==> src/rtl/udiv64_sched.sv <==
// udiv64_sched: round-robin scheduler sharing one chunked udiv64 divider; optional macro UDIV64_SCHED_DIV0_BYPASS_EN answers zero-divisor jobs without starting the divider
module udiv64_sched #(
  parameter int          NUM_REQ = 4,
  parameter int          ID_W    = 3,
  parameter logic [15:0] TIMEOUT = 16'd200
) (
  input  logic                    clk,
  input  logic                    reset,
  input  logic [NUM_REQ-1:0]      req_valid,
  output logic [NUM_REQ-1:0]      req_ready,
  input  logic [NUM_REQ*64-1:0]   req_dividend,
  input  logic [NUM_REQ*64-1:0]   req_divisor,
  output logic                    rsp_valid,
  input  logic                    rsp_ready,
  output logic [ID_W-1:0]         rsp_id,
  output logic [63:0]             rsp_quotient,
  output logic [63:0]             rsp_remainder,
  output logic                    rsp_err,
  output logic [31:0]             div_in_loc,
  output logic [31:0]             div_in_val,
  output logic [31:0]             div_ctrl,
  input  logic [31:0]             div_out_loc,
  input  logic [31:0]             div_out_val,
  input  logic [31:0]             div_state,
  output logic                    busy
);
  typedef enum logic [2:0] {S_IDLE, S_ARB, S_LOAD, S_START, S_WAIT, S_READ, S_CLEAR, S_RSP} state_t;
  state_t               r_state, w_state;
  logic [15:0]          r_cnt, w_cnt;
  logic [ID_W-1:0]      r_ptr, w_ptr;
  logic [63:0]          r_dvd, w_dvd;
  logic [63:0]          r_dvs, w_dvs;
  logic [NUM_REQ-1:0]   r_req_ready, w_req_ready;
  logic                 r_rsp_valid, w_rsp_valid;
  logic [ID_W-1:0]      r_id, w_id;
  logic [63:0]          r_q, w_q;
  logic [63:0]          r_r, w_r;
  logic                 r_err, w_err;
  logic [31:0]          r_in_loc, w_in_loc;
  logic [31:0]          r_in_val, w_in_val;
  logic [31:0]          r_ctrl, w_ctrl;
  logic                 r_busy, w_busy;
  logic                 w_found;
  logic [ID_W-1:0]      w_gnt;
  logic [63:0]          w_gdvd, w_gdvs;
  assign req_ready     = r_req_ready;
  assign rsp_valid     = r_rsp_valid;
  assign rsp_id        = r_id;
  assign rsp_quotient  = r_q;
  assign rsp_remainder = r_r;
  assign rsp_err       = r_err;
  assign div_in_loc    = r_in_loc;
  assign div_in_val    = r_in_val;
  assign div_ctrl      = r_ctrl;
  assign busy          = r_busy;
  // round-robin pick: nearest valid requester after the pointer wins (descending scan so the closest overwrites last)
  always_comb begin
    w_found = 1'b0;
    w_gnt   = '0;
    w_gdvd  = '0;
    w_gdvs  = '0;
    for (int i = NUM_REQ; i >= 1; i--)
      for (int k = 0; k < NUM_REQ; k++)
        if (req_valid[k] && k == (int'(r_ptr) + i) % NUM_REQ) begin
          w_found = 1'b1;
          w_gnt   = ID_W'(k);
          w_gdvd  = req_dividend[64*k +: 64];
          w_gdvs  = req_divisor[64*k +: 64];
        end
  end
  // next state and next value of every registered output
  always_comb begin
    w_state     = r_state;
    w_cnt       = r_cnt;
    w_ptr       = r_ptr;
    w_dvd       = r_dvd;
    w_dvs       = r_dvs;
    w_req_ready = '0;
    w_rsp_valid = r_rsp_valid;
    w_id        = r_id;
    w_q         = r_q;
    w_r         = r_r;
    w_err       = r_err;
    w_in_loc    = r_in_loc;
    w_in_val    = r_in_val;
    w_ctrl      = r_ctrl;
    case (r_state)
      S_IDLE: begin
        w_ctrl   = '0;
        w_in_loc = '0;
        w_in_val = '0;
        w_state  = |req_valid ? S_ARB : S_IDLE;
      end
      S_ARB: begin
        w_state = S_IDLE;
        if (w_found) begin
          w_req_ready = NUM_REQ'(1) << w_gnt;
          w_ptr       = w_gnt;
          w_id        = w_gnt;
          w_dvd       = w_gdvd;
          w_dvs       = w_gdvs;
          w_q         = '0;
          w_r         = '0;
          w_err       = 1'b0;
          w_cnt       = '0;
          w_in_loc    = 32'd1;
          w_in_val    = w_gdvd[31:0];
          w_state     = S_LOAD;
`ifdef UDIV64_SCHED_DIV0_BYPASS_EN
          if (w_gdvs == '0) begin
            w_q      = '1;
            w_r      = w_gdvd;
            w_err    = 1'b1;
            w_in_loc = '0;
            w_in_val = '0;
            w_state  = S_RSP;
          end
`endif
        end
      end
      S_LOAD: begin
        w_cnt    = r_cnt + 16'd1;
        w_in_loc = r_in_loc + 32'd1;
        w_in_val = r_cnt == 16'd0 ? r_dvd[63:32] : r_cnt == 16'd1 ? r_dvs[31:0] : r_dvs[63:32];
        if (r_cnt == 16'd3) begin
          w_in_loc = '0;
          w_in_val = '0;
          w_ctrl   = 32'd1;
          w_state  = S_START;
        end
      end
      S_START: begin
        w_cnt   = '0;
        w_state = S_WAIT;
      end
      S_WAIT: begin
        w_cnt = r_cnt + 16'd1;
        if (div_state == 32'd3) begin
          w_cnt    = '0;
          w_in_loc = 32'd4;
          w_state  = S_READ;
        end else if (r_cnt == TIMEOUT) begin
          w_err    = 1'b1;
          w_q      = '0;
          w_r      = '0;
          w_in_loc = '0;
          w_state  = S_CLEAR;
        end
      end
      S_READ: begin
        w_cnt    = r_cnt + 16'd1;
        w_in_loc = r_cnt < 16'd3 ? r_in_loc + 32'd1 : '0;
        if (r_cnt == 16'd1 && div_out_loc == 32'd1) w_q[31:0]  = div_out_val;
        if (r_cnt == 16'd2 && div_out_loc == 32'd2) w_q[63:32] = div_out_val;
        if (r_cnt == 16'd3 && div_out_loc == 32'd3) w_r[31:0]  = div_out_val;
        if (r_cnt == 16'd4 && div_out_loc == 32'd4) w_r[63:32] = div_out_val;
        if (r_cnt == 16'd4) w_state = S_CLEAR;
      end
      S_CLEAR: begin
        w_in_loc = '0;
        w_ctrl   = '0;
        if (r_ctrl == '0 && div_state == '0) w_state = S_RSP;
      end
      S_RSP: begin
        w_rsp_valid = 1'b1;
        if (r_rsp_valid && rsp_ready) begin
          w_rsp_valid = 1'b0;
          w_state     = S_IDLE;
        end
      end
      default: w_state = S_IDLE;
    endcase
    w_busy = w_state != S_IDLE;
  end
  // register state and outputs; reset drops any job in flight
  always_ff @(posedge clk) begin
    if (reset) begin
      r_state     <= S_IDLE;
      r_cnt       <= '0;
      r_ptr       <= ID_W'(NUM_REQ - 1);
      r_dvd       <= '0;
      r_dvs       <= '0;
      r_req_ready <= '0;
      r_rsp_valid <= 1'b0;
      r_id        <= '0;
      r_q         <= '0;
      r_r         <= '0;
      r_err       <= 1'b0;
      r_in_loc    <= '0;
      r_in_val    <= '0;
      r_ctrl      <= '0;
      r_busy      <= 1'b0;
    end else begin
      r_state     <= w_state;
      r_cnt       <= w_cnt;
      r_ptr       <= w_ptr;
      r_dvd       <= w_dvd;
      r_dvs       <= w_dvs;
      r_req_ready <= w_req_ready;
      r_rsp_valid <= w_rsp_valid;
      r_id        <= w_id;
      r_q         <= w_q;
      r_r         <= w_r;
      r_err       <= w_err;
      r_in_loc    <= w_in_loc;
      r_in_val    <= w_in_val;
      r_ctrl      <= w_ctrl;
      r_busy      <= w_busy;
    end
  end
endmodule

==> config.mk <==
export PLATFORM = ihp-sg13g2
export DESIGN_NAME = udiv64_sched
export DESIGN_NICKNAME = d
export VERILOG_FILES = /design/src/rtl/udiv64_sched.sv
export SDC_FILE = /design/constraint.sdc
export NUM_CORES = 2
export LEC_CHECK = 0
export BUFFER_PORTS_ARGS = -buffer_cell sg13g2_buf_4
export CAP_MARGIN = 20
export CELL_PAD_IN_SITES_DETAIL_PLACEMENT = 0
export CELL_PAD_IN_SITES_GLOBAL_PLACEMENT = 1
export CORE_ASPECT_RATIO = 1.1
export CORE_MARGIN = 20
export CORE_UTILIZATION = 30
export CTS_CLUSTER_DIAMETER = 60
export DETAILED_ROUTE_END_ITERATION = 8
export PLACE_DENSITY = 0.65
export SKIP_LAST_GASP = 1
export SLEW_MARGIN = 10
export SYNTH_ARGS = -nofsm -noshare
export SYNTH_HDL_FRONTEND = slang
export SYNTH_SLANG_ARGS = --single-unit
==> constraint.sdc <==
create_clock -name clk -period 5 [get_ports clk]
set_clock_uncertainty 0.2 [all_clocks]
set_input_delay 0.75 -clock clk [delete_from_list [all_inputs] [get_ports clk]]
set_output_delay 0.75 -clock clk [all_outputs]
set_load 0.005 [all_outputs]
==> impl_summary.txt <==
----------------------------------------------------
[Run status]
  Run status ... complete, but fails checks
  Violated checks ... fanout limit

[Power]
  Worst IR drop on VDD ... 5.93 mV
  Reported leakage power ... 6.63 µW
  PwrDens ... 155 nW/µm²

[Drt]
  Drc violations ... 0
  Routed wire length on Metal4 ... 13600 µm
  Total length of routed wires ... 221000 µm
  WL Metal3 ... 105000 µm
  First DRT Iteration DRCs ... 3021
  Ratio of routed vias to standard cells ... 6.66
  Metal2 WL ... 102000 µm
  Drt wl/cell ... 39.5 µm
  Vias ... 37200
  Antenna viol nets, final ... 0
  Initial DRT Pass Iterations ... 6

[Worst hold path]
  Hold crit path type ... reg2reg
  Cell depth of the worst min-delay path ... 2

[STA]
  Setup repair after global routing missed its margin ... false
  Setup TNS Final ... 0 ns
  Maximum achievable frequency ... 330 MHz
  Share of the clock period used by the worst path after layout ... 60.5%
  Number of setup violations in the final report ... 0
  Number of slew-limit violations in the final report ... 0
  Transition time of the tightest slew-check pin ... 0.801 ns
  Max-Slew Margin vs Limit ... 68.1%
  Tmin final ... 3.03 ns
  Post-Route Hold Slack ... 0.0874 ns
  Max-fanout violation count ... 1
  Hold Violations, Final ... 0

[Synth]
  Cell types occupying the most area after synthesis ... sg13g2_dfrbpq_1 (30%), sg13g2_a22oi_1 (8.1%), sg13g2_a221oi_1 (7.8%)
  Total of warnings raised by yosys ... 1
  Sequential element share of the synthesized area ... 30.0%
  Proportion of netlist area held by the largest area contributor ... 30.0%
  Area fraction in compound gates after synthesis ... 30.5%
  Distinct cells, synth ... 35
  Parity-gate share of the synthesized area counting xor and xnor cells ... 0.641%
  Multiplexer fraction of the synthesized cell area ... 0.174%
  Post-synth top flop ... sg13g2_dfrbpq_1
  Leading area contributor after synthesis ... sg13g2_dfrbpq_1
  Gate count of the mapped netlist ... 4268
  Number of storage elements in the synthesis netlist ... 319
  Netlist area before placement ... 52100 µm²
  Cell with the most instances after synthesis ... sg13g2_nand2_1
  Area fraction in and, or, nand and nor cells after synthesis ... 27.1%
  Average instance area after synthesis ... 12.2 µm²
  Most frequent cells after synthesis ... sg13g2_nand2_1 (460), sg13g2_o21ai_1 (411), sg13g2_a22oi_1 (387)
  Combinational family with the most area after synthesis ... compound AO/OA/AOI/OAI gates

[CTS]
  Buffer type at the clock tree root ... sg13g2_buf_16
  Largest buffer count on any clock path ... 3
  TritonCTS clock tree ... built
  Clock insertion delay at the later pin of the skew report ... 0.33 ns
  Htree depth ... 4
  Setup fix buffers added after clock tree synthesis ... 0
  Number of gates resized after cts ... 0
  CTS Hold Buffers Added ... 0
  Number of sinks on the clock net ... 319
  CTS clk-pin slew, worst paths ... 0.02 ns
  Clock buffer count from CTS ... 80

[Critical path]
  CP arrival ... 3.04 ns
  Class of the most critical setup path ... in2reg
  Worst path cell trace ... buf_4 > nor4_1 > and4_1 > nand4_1 > a221oi_1 > buf_2 > buf_1 > nand3_1 > o21ai_1
  Category of cells accounting for the largest share of critical-path delay ... simple AND/OR/NAND/NOR gates
  CP Capture Type ... flop
  Maximum fanout encountered on the critical timing path ... 8
  Worst setup SP type ... input port
  Cell type of the slowest stage on the worst timing path ... sg13g2_a221oi_1
  Buffer and inverter count on the worst path ... 3
  Worst path max stage delay ... 0.76 ns
  Required time worst endpoint ... 5.01 ns
  Cell depth of the worst flop-to-flop path ... 11
  Cell depth of the worst setup path ... 9

[Global routing]
  GRT Util Overall ... 13.2%
  Wire length of the first global-routing pass ... 310000 µm
  Pin count of the biggest net entering global routing ... 17
  Final global-route overflow total ... 0
  Number of global-route vias before repair ... 37000
  Antenna violations before repair ... 0

[Die]
  Die outline area ... 209000 µm²
  Area of the core region ... 171000 µm²
  Initial standard-cell utilization of the core ... 30.5%
  DIE HEIGHT ... 477 µm
  Tap cell count ... 0
  Row Count ... 114
  Number of top-level design ports ... 849
  Die outline width ... 437 µm

[Placement]
  Total placed instance area ... 66200 µm²
  Port bufs ... 816
  Detailed placer's ending HPWL ... 188000 µm
  Final RePlAce weighted congestion ... 0.593

[Layout]
  Net count of the finished layout ... 6173
  Number of antenna diodes ... 0
  Synth-to-layout area growth ... 35.4%
  Proportion of layout cells with a drive suffix above 1 ... 16.9%
  Final non-filler cell area ... 70600 µm²

[Run]
  Max Cap Viol ... 0

----------------------------------------------------
## final timing paths
kind | startpoint | end | slack [ns]
hold / removal | rsp_remainder[24] | rsp_remainder[24] | 0.09
setup reg to reg | r_ptr[1] | r_dvs[33] | 1.98
setup / recovery | div_state[30] | rsp_quotient[62] | 1.97
hold reg to reg | rsp_remainder[24] | rsp_remainder[24] | 0.09
## report_power, final
group          internal, µW  switching (µW)
Sequential             3810             163
Combinational          1110            2040
Clock                  2730            1120
Total                  7640            3320
## per-stage QoR
step,utilization (%),setup WS (ns),instances,power [µW]
6_report,41.3,1.97,5595,11000
5_1_grt,41.3,1.74,5595,11400
4_1_cts,41.3,1.95,5595,10900
3_5_place_dp,38.7,1.64,5476,7090
3_3_place_gp,38.7,1.64,5476,7100
2_1_floorplan,-,2.83,4617,5750
## cell usage in the layout (no fill, tap or decap), drive strengths merged
master  instances
nor3          208
or2            59
nor4          122
nand4          94
a21oi         361
or3             5
nand2b         11
nand2         460
a22oi         387
inv           278
o21ai         411
and2           24
a21o           47
tielo          32
mux2            5
buf          1505
nand3         339
nand3b          7
nor2b           9
a221oi        281
and4           11
nor2          260
xnor2           8
or4             5
xor2           15
and3           13
tiehi         319
dfrbpq        319
## metal layers
| layer | part of all wire (%) | GRT usage [%] |
|---|---|---|
| Metal2 | 46 | 29.6 |
| Metal3 | 47 | 22.6 |
| Metal4 | 6.2 | 1.12 |
| Metal5 | 0.40 | 0.124 |
## registers in the layout, indices dropped and copies added (netlist names)
| signal | cells |
|---|---|
| div_ctrl | 1 |
| rsp_quotient | 64 |
| rsp_id | 2 |
| r_dvd | 32 |
| busy | 1 |
| req_ready | 4 |
| rsp_remainder | 64 |
| r_ptr | 2 |
| r_cnt | 16 |
| rsp_err | 1 |
| r_dvs | 64 |
| div_in_loc | 32 |
| div_in_val | 32 |
| r_state | 3 |
| rsp_valid | 1 |
## worst min-delay path: cells and delay by family (launching register included)
kind,cells,cell delay (ns)
simple gates,1,0.04
compound gates,1,0.04
flops,1,0.18
## cell type report
class / count / area, µm²
tie: 351 / 2550
timing repair buffer: 1407 / 16100
clock inverter: 21 / 152
clock buffer: 98 / 4250
inverter: 257 / 1400
multi-input combinational: 3142 / 30400
sequential: 319 / 15600
fill: 11200 / 100000
## kinds of logic (layout without fill, tap and decap cells)
kind of cell | after synthesis | in the layout
other | 2 | 351
buffers and inverters | 805 | 1783
AOI/OAI and AO/OA | 1487 | 1487
muxes | 5 | 5
and+or+nand+nor | 1627 | 1627
xor gates and xnor gates | 23 | 23
DFF | 319 | 319
Note: power is estimated with default switching activity, not from simulation.
